### config.mk
export PLATFORM = ihp-sg13g2
export DESIGN_NAME = reg_file_param
export DESIGN_NICKNAME = d
export VERILOG_FILES = /design/src/rtl/reg_file_param.sv
export SDC_FILE = /design/constraint.sdc
export NUM_CORES = 1
export LEC_CHECK = 0
export BUFFER_PORTS_ARGS = -buffer_cell sg13g2_buf_2
export CAP_MARGIN = 20
export CORE_MARGIN = 20
export CORE_UTILIZATION = 45
export DETAILED_ROUTE_END_ITERATION = 7
export PLACE_DENSITY = 0.64
export SYNTH_ARGS = -nofsm -noshare
export SYNTH_HDL_FRONTEND = slang
export SYNTH_SLANG_ARGS = --single-unit
### constraint.sdc
create_clock -name inClk -period 4.2 [get_ports inClk]
set_clock_uncertainty 0.1 [all_clocks]
set_input_delay 0.63 -clock inClk [delete_from_list [all_inputs] [get_ports inClk]]
set_output_delay 0.63 -clock inClk [all_outputs]
set_load 0.01 [all_outputs]
### src/rtl/reg_file_param.sv
// Parametrised register bank: one modify-capable write port on the falling edge,
// two combinational read ports, and registered carry/error flags.
module reg_file_param #(
    parameter int unsigned WIDTH    = 16,
    parameter int unsigned DEPTH    = 8,
    parameter int unsigned ADDR_W   = 3,
    parameter int unsigned ZERO_REG = 0
) (
    input  logic              inClk,
    input  logic              inClr,
    input  logic              inWrEn,
    input  logic [ADDR_W-1:0] inWrAddr,
    input  logic [1:0]        inWrMode,
    input  logic [WIDTH-1:0]  inWrData,
    input  logic [ADDR_W-1:0] inRdAddrA,
    input  logic [ADDR_W-1:0] inRdAddrB,
    output logic [WIDTH-1:0]  outRdDataA,
    output logic [WIDTH-1:0]  outRdDataB,
    output logic              outCarry,
    output logic              outErr
);

    typedef enum logic [1:0] {
        MODE_LOAD = 2'b00,
        MODE_INC  = 2'b01,
        MODE_SHL  = 2'b10,
        MODE_CLR  = 2'b11
    } wr_mode_e;

    localparam logic [ADDR_W:0] DEPTH_EXT = DEPTH[ADDR_W:0];

    logic [WIDTH-1:0] regs_q [DEPTH];
    logic             carry_q;
    logic             err_q;

    logic             addr_ok;
    logic             zero_hit;
    logic [WIDTH-1:0] old_val;
    logic [WIDTH:0]   inc_sum;
    logic [WIDTH-1:0] new_val_d;
    logic             carry_d;
    logic             err_d;

    always_comb begin
        addr_ok   = ({1'b0, inWrAddr} < DEPTH_EXT);
        zero_hit  = (ZERO_REG != 0) && (inWrAddr == '0);
        // A hardwired zero register feeds 0 into the flag logic, not its stored value.
        old_val   = (addr_ok && !zero_hit) ? regs_q[inWrAddr] : '0;
        inc_sum   = {1'b0, old_val} + 1'b1;
        new_val_d = old_val;
        carry_d   = 1'b0;
        err_d     = 1'b0;
        case (wr_mode_e'(inWrMode))
            MODE_LOAD: new_val_d = inWrData;
            MODE_INC: begin
                new_val_d = inc_sum[WIDTH-1:0];
                carry_d   = inc_sum[WIDTH];
            end
            MODE_SHL: begin
                new_val_d = {old_val[WIDTH-2:0], 1'b0};
                carry_d   = old_val[WIDTH-1];
            end
            MODE_CLR: new_val_d = '0;
            default:  new_val_d = old_val;
        endcase
        if (!addr_ok) begin
            err_d   = 1'b1;
            carry_d = 1'b0;
        end
    end

    always_ff @(negedge inClk or posedge inClr) begin
        if (inClr) begin
            for (int unsigned i = 0; i < DEPTH; i++) begin
                regs_q[i] <= '0;
            end
            carry_q <= 1'b0;
            err_q   <= 1'b0;
        end else if (inWrEn) begin
            carry_q <= carry_d;
            err_q   <= err_d;
            if (addr_ok && !zero_hit) begin
                regs_q[inWrAddr] <= new_val_d;
            end
        end
    end

    always_comb begin
        outRdDataA = '0;
        outRdDataB = '0;
        if ({1'b0, inRdAddrA} < DEPTH_EXT) begin
            outRdDataA = regs_q[inRdAddrA];
        end
        if ({1'b0, inRdAddrB} < DEPTH_EXT) begin
            outRdDataB = regs_q[inRdAddrB];
        end
    end

    assign outCarry = carry_q;
    assign outErr   = err_q;

endmodule
==> impl_metrics.py, run 1 <==
metrics = {
    "run_status": {
        "status": "finished with violations",
        "violations": "fanout limit",
    },
    "finish": {
        "fill_cells": 1740,
        "nNetsFinal": 1108,
        "num_antenna_cells": 0,
        "area_growth_pct": 23.5,
        "layout-drive-gt1-share_pct": 18.8,
    },
    "synth": {
        "syn-cell-area_mm2": 0.0159,
        "syn_inst": 725,
        "avgSynthCellArea_um2": 21.9,
        "synth_cell_type_count": 41,
        "yosys_most_used_dff": "dfrbpq_1",
        "synth_nets": 755,
        "ys_seq_area_share_pct": 39.8,
        "synth_seq_cells": 129,
        "yosysWarningCount": 1,
    },
    "clock_tree": {
        "cts_made_buffers": 49,
        "cts.path.max_buffers": 3,
        "root_buffer": "buf_8",
        "htreeDepth": 5,
        "clk_pin_slew_ps": 20,
        "clk_latency_ps": 400,
        "clkSinkCount": 129,
        "tritoncts": "done",
    },
    "worst_setup_path": {
        "reg2reg_setup_slack_ps": 2380,
        "reg2regPathDepth": 10,
        "worst_r2r_endpoint": "regs_q[58]$_DFFE_NP0P_",
        "endpoint_kind": "register",
        "crit_path_start_kind": "input pin",
        "required_ps": 2260,
        "crit_type": "in -> reg",
        "worst-path-max-fanout": 8,
        "critPathArrivalTime_ps": 2190,
        "r2r_start": "regs_q[86]$_DFFE_NP0P_",
    },
    "global_routing": {
        "grt_pass1_vias": 7504,
        "antenna_found_initial": 0,
        "grt_usage_pct": 9.79,
        "grt_max_degree": 17,
        "overflow": 0,
        "grt_pass1_wl_mm": 57.4,
    },
    "routing": {
        "drt-vias-per-instance": 6.73,
        "drt-total-wl_mm": 38.3,
        "drtIter0Drc": 425,
        "remaining_drc_errors": 0,
        "vias": 7251,
        "final_antenna_net_count": 0,
        "wl_per_cell_um": 35.6,
        "drt-pass1-iter-count": 5,
    },
    "power": {
        "leakage_nw": 1050,
        "p_total_mw": 5.31,
        "power_density_mw_per_mm2": 271,
        "combPwrFrac_pct": 19.9,
        "vdd_drop_max_mv": 3.79,
        "internal-power_mw": 3.98,
        "switchingPower_mw": 1.33,
        "netSwitchingFraction_pct": 25.0,
        "p_clk_share_pct": 35.7,
        "p_seq_share_pct": 44.4,
    },
    "floorplanning": {
        "ios": 64,
        "die-area_mm2": 0.0519,
        "die_y_um": 228,
        "start_util_pct": 46.6,
        "core_mm2": 0.0341,
        "dieWidth_um": 228,
        "taps": 0,
        "rows": 48,
    },
    "sta": {
        "setup_viol": 0,
        "worst_pin_slew_ps": 422,
        "finalMaxSlewViolations": 0,
        "max_slew_margin_pct": 83.2,
        "fin_hold_ws_ps": 228,
        "rsz0062_at_grt": "no",
        "finalHoldViolCount": 0,
        "drv_fanout": 1,
    },
    "min_path": {
        "worstHoldPathCells": 2,
        "hp-class": "reg -> reg",
        "holdCritStartpoint": "regs_q[8]$_DFFE_NP0P_",
        "hold_end": "regs_q[8]$_DFFE_NP0P_",
    },
    "placement": {
        "globalplace.congestion": 0.526,
        "port_buffers": 62,
        "place_hpwl_mm": 27.8,
    },
    "job": {
        "drv_cap": 0,
    },
}
==> worst max-delay path by stage <==
stage          slack (ps)  cells after the start                endpoint   startpoint
5_1_grt                 6                     12  regs_q[43]$_DFFE_NP0P_  inWrAddr[1]
4_1_cts                70                     12  regs_q[58]$_DFFE_NP0P_  inWrAddr[2]
6_report               70                     12  regs_q[58]$_DFFE_NP0P_  inWrAddr[0]
2_1_floorplan         -30                     12  regs_q[13]$_DFFE_NP0P_  inWrAddr[2]
3_5_place_dp         -510                     11  regs_q[77]$_DFFE_NP0P_  inWrAddr[2]
3_3_place_gp         -460                     11  regs_q[93]$_DFFE_NP0P_  inWrAddr[2]
==> registers in the layout (all words and copies together), names as in the netlist <==
register	cells
outCarry	1
regs_q	128
==> cell usage in the layout, fill, tap and decap left out, types with 2 or more instances in the layout <==
master	count
a21o_1	2
a21oi_1	36
a221oi_1	4
a22oi_1	18
and2_1	14
and3_1	3
buf_1	128
buf_16	17
buf_2	93
buf_4	16
buf_8	52
dfrbpq_1	129
inv_1	144
mux2_1	157
mux2_2	6
mux4_1	82
nand2_1	32
nand2_2	3
nand2b_1	8
nand3_1	15
nand4_1	3
nor2_1	39
nor2_2	3
nor2b_1	6
nor2b_2	2
nor3_1	5
nor4_2	4
o21ai_1	25
or2_1	8
or2_2	2
or3_1	2
or4_1	5
xnor2_1	5
xor2_1	2
==> power by group through the flow <==
stage | Sequential (mW) | Clock, mW | Combinational [mW]
finish | 2.36 | 1.90 | 1.05
global route | 2.39 | 2.01 | 1.13
CTS | 2.35 | 1.88 | 1.05
detailed placement | 2.36 | 0.132 | 1.03
global placement | 2.34 | 0.132 | 1.01
floorplan | 2.26 | 0.132 | 0.761
==> per-layer routing <==
| layer | wire (um) | vias up | GRT usage, % |
|---|---|---|---|
| Metal1 | - | 3604 | - |
| Metal2 | 20700 | 3447 | 24.9 |
| Metal3 | 16600 | 194 | 15.3 |
| Metal4 | 1010 | 6 | 0.0509 |
| Metal5 | 20 | - | 0 |
==> layout make-up <==
type / count / area, um^2 / area share, %
inverters: 15 / 83.5 / 0.426
repair buffers: 257 / 2500 / 12.7
multi-input cells: 496 / 8490 / 43.3
clock inverters: 130 / 708 / 3.61
clock buffers: 49 / 1500 / 7.67
tie cells: 1 / 7.26 / 0.0370
flip-flops and latches: 129 / 6320 / 32.2
==> through the flow <==
step	TNS (ps)	cells	util (%)	worst slack (ps)	area, um^2
global route	0	1077	57.6	5.80	19600
detailed placement	-40010	889	50.6	-505	17200
finish	0	1077	57.6	72.3	19600
CTS	0	1070	57.2	67.9	19500
floorplan	-363	725	-	-30.1	15900
global placement	-38740	889	50.6	-463	17200
==> timing repair <==
action                                  in CTS  in global routing
endpoints found under the setup margin      25                 43
endpoints found under the hold margin        0                  0
gates resized for setup                      1                  5
pin swaps                                    2                  4
hold buffers                                 0                  0
setup buffers                                3                  7
==> cell families (layout without fill, tap and decap cells) <==
kind of cell | Yosys count | in the layout | synth area share, %
multiplexers | 245 | 245 | 38.4
XOR/XNOR | 7 | 7 | 0.640
buffers and inverters | 99 | 451 | 6.74
AND/OR/NAND/NOR | 157 | 157 | 8.98
flip-flops | 129 | 129 | 39.8
other | 1 | 1 | 0.0457
AO/OA/AOI/OAI | 87 | 87 | 5.42
==> critical path: stages <==
cell and delay [ps]:
buf_2 120, buf_2 120, mux2_1 160, nand2b_1 80, nand3_1 80, a221oi_1 220, buf_1 120, nand4_1 160
xor2_1 140, o21ai_1 110, buf_2 150, mux2_1 120
==> cell usage after synthesis, types with 2 or more instances <==
library cell | count | area share [%]
or2_2 | 2 | 0.14
a21oi_1 | 36 | 2.1
a221oi_1 | 4 | 0.37
nor2b_1 | 7 | 0.40
nand4_1 | 3 | 0.21
and2_1 | 14 | 0.80
buf_16 | 6 | 1.7
nand2b_1 | 8 | 0.46
nor4_2 | 4 | 0.55
mux4_1 | 82 | 20
a21o_1 | 2 | 0.16
a22oi_1 | 18 | 1.2
or3_1 | 2 | 0.16
inv_1 | 16 | 0.55
mux2_1 | 157 | 18
nand2_2 | 3 | 0.21
nor2_1 | 39 | 1.8
buf_4 | 12 | 1.1
dlygate4sd2_1 | 2 | 0.18
mux2_2 | 6 | 0.75
buf_8 | 2 | 0.30
xor2_1 | 2 | 0.18
buf_2 | 10 | 0.57
nor3_1 | 5 | 0.29
and3_1 | 3 | 0.24
buf_1 | 51 | 2.3
nor2_2 | 3 | 0.21
or2_1 | 8 | 0.46
or4_1 | 5 | 0.46
xnor2_1 | 5 | 0.46
nand3_1 | 15 | 0.86
dfrbpq_1 | 129 | 40
nand2_1 | 32 | 1.5
o21ai_1 | 25 | 1.4
(Power assumes the default switching activity.)
==> run 2: changes to the inputs <==
--- a/config.mk
+++ b/config.mk
@@ -5,12 +5,14 @@
 export SDC_FILE = /design/constraint.sdc
 export NUM_CORES = 1
 export LEC_CHECK = 0
-export BUFFER_PORTS_ARGS = -buffer_cell sg13g2_buf_2
+export BUFFER_PORTS_ARGS = -buffer_cell sg13g2_buf_4
 export CAP_MARGIN = 20
 export CORE_MARGIN = 20
 export CORE_UTILIZATION = 45
 export DETAILED_ROUTE_END_ITERATION = 7
 export PLACE_DENSITY = 0.64
+export SETUP_SLACK_MARGIN = 0.15
 export SYNTH_ARGS = -nofsm -noshare
 export SYNTH_HDL_FRONTEND = slang
 export SYNTH_SLANG_ARGS = --single-unit
+export TNS_END_PERCENT = 20
==> run 2 against run 1 <==
  * The run still ends with fanout limit unresolved
  * Die area stayed put
  * Critical path depth stayed put
  * Setup slack better by 48 ps
  * Routed wire length is 0.38% lower
==> impl_metrics.py, run 2 (synthesis gave the netlist of run 1 again) <==
metrics = {
    "floorplanning": {
        "rows": 48,
        "dieWidth_um": 228,
        "taps": 0,
        "ios": 64,
        "die_y_um": 228,
        "start_util_pct": 46.6,
        "die-area_mm2": 0.0519,
        "core_mm2": 0.0341,
    },
    "routing": {
        "wl_per_cell_um": 35.6,
        "drt-total-wl_mm": 38.2,
        "drtIter0Drc": 399,
        "remaining_drc_errors": 0,
        "vias": 7249,
        "drt-pass1-iter-count": 4,
        "final_antenna_net_count": 0,
        "drt-vias-per-instance": 6.76,
    },
    "worst_setup_path": {
        "worst_r2r_endpoint": "regs_q[90]$_DFFE_NP0P_",
        "worst-path-max-fanout": 8,
        "r2r_start": "regs_q[22]$_DFFE_NP0P_",
        "critPathArrivalTime_ps": 2150,
        "required_ps": 2270,
        "crit_type": "in -> reg",
        "endpoint_kind": "register",
        "reg2reg_setup_slack_ps": 2400,
        "crit_path_start_kind": "input pin",
        "reg2regPathDepth": 10,
    },
    "sta": {
        "fin_ws_ps": 121,
        "finalHoldViolCount": 0,
        "setup_viol": 0,
        "rsz0062_at_grt": "yes",
        "max_slew_margin_pct": 83.7,
        "worst_pin_slew_ps": 408,
        "finalMaxSlewViolations": 0,
        "drv_fanout": 1,
    },
    "clock_tree": {
        "ctsHoldBuffers": 0,
        "clk_latency_ps": 400,
        "root_buffer": "buf_8",
        "cts.path.max_buffers": 3,
        "tritoncts": "done",
        "clkSinkCount": 129,
        "clk_pin_slew_ps": 30,
        "cts_made_buffers": 49,
        "htreeDepth": 5,
    },
    "min_path": {
        "holdCritStartpoint": "outCarry$_DFFE_NP0P_",
        "worstHoldPathCells": 2,
        "hold_end": "outCarry$_DFFE_NP0P_",
        "hp-class": "reg -> reg",
    },
    "job": {
        "drv_cap": 0,
    },
    "finish": {
        "num_antenna_cells": 0,
        "area_growth_pct": 25.4,
        "final_common_cell": "mux2_1",
        "layout.cells.most_common_list": "157 x mux2_1, 144 x inv_1, 129 x dfrbpq_1, 124 x buf_1, 82 x mux4_1",
        "layout-drive-gt1-share_pct": 18.8,
        "nNetsFinal": 1104,
        "largest_reg_flops": 128,
        "largest-register": "regs_q",
    },
    "global_routing": {
        "grt_usage_pct": 9.78,
        "grt_max_degree": 17,
        "grt_pass1_vias": 7600,
        "overflow": 0,
        "antenna_found_initial": 0,
        "grt_pass1_wl_mm": 57.3,
    },
    "run_status": {
        "violations": "fanout limit",
        "status": "finished with violations",
    },
    "placement": {
        "globalplace.congestion": 0.544,
        "place_ws_ps": -499,
        "place_hpwl_mm": 28.0,
        "port_buffers": 62,
    },
    "power": {
        "leakage_nw": 1040,
        "p_total_mw": 5.34,
        "vdd_drop_max_mv": 8.34,
        "power_density_mw_per_mm2": 268,
    },
}
run 2: area by class of cell:
class	count	area, um^2
flip-flops and latches	129	6320
tie cells	1	7.26
inverters	15	87.1
clock buffers	49	1500
multi-input cells	496	8480
fillers	1744	14100
clock inverters	130	708
repair buffers	253	2800
run 2: repair_timing:
action	in CTS	in global routing
setup buffers	3	8
gates resized for setup	1	10
pin swaps	4	12
endpoints found under the setup margin	57	81
run 2: metrics by stage:
step	instance area [um^2]	utilization [%]	std cells	hold slack (ps)	setup TNS (ps)
floorplan	15900	-	725	181	-432
finish	19900	58.5	1073	220	0
global placement	17500	51.4	884	215	-25320
global route	19900	58.5	1073	236	0
detailed placement	17500	51.4	884	212	-29590
CTS	19700	58.0	1065	219	0
run 2: power by group:
part / switching, mW / internal, mW
clock network: 0.664 / 1.23
logic: 0.420 / 0.679
registers: 0.241 / 2.11
run 2: worst max path at each step:
stage	start	endpoint	slack [ps]	cells past startpoint
2_1_floorplan	inWrAddr[2]	regs_q[13]$_DFFE_NP0P_	-30	12
4_1_cts	inWrAddr[2]	regs_q[58]$_DFFE_NP0P_	110	12
6_report	inWrAddr[2]	regs_q[90]$_DFFE_NP0P_	120	12
3_3_place_gp	inWrAddr[2]	regs_q[105]$_DFFE_NP0P_	-420	11
3_5_place_dp	inWrAddr[2]	regs_q[57]$_DFFE_NP0P_	-500	11
5_1_grt	inWrAddr[2]	regs_q[31]$_DFFE_NP0P_	80	12
run 2: worst max-delay path, cell delays in order:
cell,delay (ps)
buf_16,70
buf_16,70
mux2_1,130
o21ai_1,90
or4_1,220
a221oi_1,170
buf_1,120
nand4_1,150
xor2_1,140
o21ai_1,90
buf_2,150
mux2_1,110
run 2: routing by layer:
layer | routed length [um] | track usage (%)
Metal2 | 19700 | 23.8
Metal3 | 17100 | 15.8
Metal4 | 1300 | 0.339
Metal5 | 38 | 0
==> run 3: changes to the inputs <==
--- a/config.mk
+++ b/config.mk
@@ -8,9 +8,9 @@
 export BUFFER_PORTS_ARGS = -buffer_cell sg13g2_buf_4
 export CAP_MARGIN = 20
 export CORE_MARGIN = 20
-export CORE_UTILIZATION = 45
+export CORE_UTILIZATION = 50
 export DETAILED_ROUTE_END_ITERATION = 7
-export PLACE_DENSITY = 0.64
+export PLACE_DENSITY = 0.7
 export SETUP_SLACK_MARGIN = 0.15
 export SYNTH_ARGS = -nofsm -noshare
 export SYNTH_HDL_FRONTEND = slang
==> run 3 against run 2 <==
  * The flow still finishes with violations (fanout limit)
  * Clock-buffer cell count unchanged
  * Utilization rose by 6.6 points
  * Routed wire length rose by 0.47%
  * Non-clock buffer count up 8
  * First-iteration DRC count increased by 5.8%
  * Sequential cell count unchanged
  * Clock power barely moved
  * Sequential share of layout area down 0.29 points
  * Largest cell class unchanged
  * Highest routed layer unchanged
==> impl_metrics.py, run 3 (synthesis gave the netlist of run 1 again) <==
metrics = {
    "power": {
        "power_density_mw_per_mm2": 267,
        "vdd_drop_max_mv": 3.42,
        "p_seq_share_pct": 43.7,
        "internal-power_mw": 4.03,
        "combPwrFrac_pct": 20.7,
        "netSwitchingFraction_pct": 25.1,
        "switchingPower_mw": 1.35,
        "p_clk_share_pct": 35.6,
        "leakage_nw": 855,
    },
    "floorplanning": {
        "core_mm2": 0.0309,
        "die_y_um": 218,
        "die-area_mm2": 0.0476,
        "taps": 0,
        "start_util_pct": 51.4,
        "ios": 64,
        "dieWidth_um": 218,
        "rows": 46,
    },
    "min_path": {
        "hold_end": "regs_q[118]$_DFFE_NP0P_",
        "hp-class": "reg -> reg",
        "holdCritStartpoint": "regs_q[118]$_DFFE_NP0P_",
        "worstHoldPathCells": 2,
    },
    "clock_tree": {
        "clkSinkCount": 129,
        "clk_latency_ps": 420,
        "ctsHoldBuffers": 0,
        "cts.path.max_buffers": 3,
        "htreeDepth": 5,
        "tritoncts": "done",
        "root_buffer": "buf_8",
        "clk_pin_slew_ps": 20,
        "cts_made_buffers": 49,
    },
    "placement": {
        "port_buffers": 62,
        "globalplace.congestion": 0.522,
        "dpl_cell_area_mm2": 0.0176,
        "place_hpwl_mm": 27.1,
    },
    "finish": {
        "num_antenna_cells": 0,
        "largest_reg_flops": 128,
        "fill_cells": 1408,
        "final_area_mm2": 0.0201,
        "layout-drive-gt1-share_pct": 19.0,
        "layout.cells.most_common_list": "157 x mux2_1, 144 x inv_1, 130 x buf_1, 129 x dfrbpq_1, 82 x mux4_1",
        "largest-register": "regs_q",
        "final_common_cell": "mux2_1",
        "area_growth_pct": 26.5,
        "nNetsFinal": 1112,
        "final_util_pct": 65.1,
    },
    "worst_setup_path": {
        "required_ps": 2250,
        "reg2regPathDepth": 11,
        "path_cells": "buf_16, buf_16, mux2_2, or2_1, nand3_1, a221oi_1, nand3_1, buf_2, buf_2, xor2_1, a22oi_1, buf_8, a21oi_1",
        "reg2reg_setup_slack_ps": 2330,
        "worst_r2r_endpoint": "regs_q[56]$_DFFE_NP0P_",
        "worst-path-max-fanout": 8,
        "endpoint_kind": "register",
        "crit_path_start_kind": "input pin",
        "crit_type": "in -> reg",
        "slowest_stage": "a221oi_1",
        "r2r_start": "regs_q[101]$_DFFE_NP0P_",
        "critPathArrivalTime_ps": 2180,
        "cpPeakStageDelay_ps": 260,
    },
    "run_status": {
        "violations": "fanout limit",
        "status": "finished with violations",
    },
    "routing": {
        "drt-metal2-wl_mm": 19.9,
        "final_antenna_net_count": 0,
        "route.metal4.wl_mm": 1.63,
        "metal3_length_mm": 16.7,
        "wl_per_cell_um": 35.5,
        "drtIter0Drc": 422,
        "drt-vias-per-instance": 6.82,
        "vias": 7374,
        "drt-pass1-iter-count": 4,
        "remaining_drc_errors": 0,
        "drt-total-wl_mm": 38.3,
    },
    "sta": {
        "finalMaxSlewViolations": 0,
        "finalHoldViolCount": 0,
        "drv_fanout": 1,
        "worst_pin_slew_ps": 453,
        "rsz0062_at_grt": "yes",
        "max_slew_margin_pct": 81.9,
        "setup_viol": 0,
    },
    "job": {
        "drv_cap": 0,
    },
    "global_routing": {
        "grt_pass1_wl_mm": 57.5,
        "overflow": 0,
        "antenna_found_initial": 0,
        "grt_pass1_vias": 7411,
        "grt_max_degree": 17,
        "grt_usage_pct": 10.7,
    },
}
[run 3: changes by cell type in the layout (fill, tap and decap cells not counted), moves of 3 or more]
| cell | delta |
|---|---|
| buf_8 | -3 |
| buf_2 | +4 |
| buf_16 | +5 |
| buf_4 | -4 |
| buf_1 | +6 |
[run 3: layout make-up]
class	count	area, um^2	share of cell area (%)
clock inverter	130	708	3.52
clock buffer	49	1500	7.49
inverter	15	87.1	0.433
sequential	129	6320	31.4
timing repair buffer	261	2980	14.8
multi-input combinational	496	8490	42.2
tie	1	7.26	0.0361
[run 3: what timing repair did]
item,CTS,global route
setup buffers,8,4
resized for setup,12,4
pin swaps,8,8
gates cloned,0,0
endpoints found under the setup margin,66,84
[run 3: how the worst max path moves through the flow]
stage | start | cells past startpoint | to | slack (ps)
global route | inWrAddr[0] | 13 | regs_q[8]$_DFFE_NP0P_ | 6
floorplan | inWrAddr[2] | 12 | regs_q[13]$_DFFE_NP0P_ | -30
detailed placement | inWrAddr[2] | 11 | regs_q[73]$_DFFE_NP0P_ | -430
CTS | inWrAddr[2] | 12 | regs_q[55]$_DFFE_NP0P_ | 100
finish | inWrAddr[0] | 13 | regs_q[56]$_DFFE_NP0P_ | 70
global placement | inWrAddr[0] | 11 | regs_q[121]$_DFFE_NP0P_ | -420
[run 3: power by group through the flow]
stage          clock (mW)  sequential (mW)  combinational, mW
2_1_floorplan       0.132             2.26              0.761
3_3_place_gp        0.132             2.33               1.06
3_5_place_dp        0.132             2.35               1.08
4_1_cts              1.90             2.34               1.11
5_1_grt              2.03             2.38               1.19
6_report             1.91             2.35               1.11
[run 3: critical path: cells and delay by family]
kind	cells	cell delay (ps)
xor+xnor	1	120
buf+inv	5	470
mux	1	140
simple gates	3	290
compound gates	3	520
[run 3: per-layer routing]
layer | track usage [%] | up-vias | share of wire [%]
Metal3 | 16.8 | 247 | 44
Metal4 | 0.203 | 5 | 4.3
Metal1 | - | 3622 | -
Metal5 | 0 | - | 0.089
Metal2 | 26.9 | 3500 | 52
[run 3: per-stage QoR]
stage                     worst slack, ps  hold slack [ps]  TNS [ps]  total power, mW  cells
final                                72.3              221         0             5.37   1081
after global routing                 6.46              247         0             5.60   1081
after CTS                            97.2              224         0             5.35   1077
after detailed placement             -432              212    -31970             3.56    891
after global placement               -417              204    -28110             3.51    891
after floorplan                     -31.2              181      -432             3.15    725
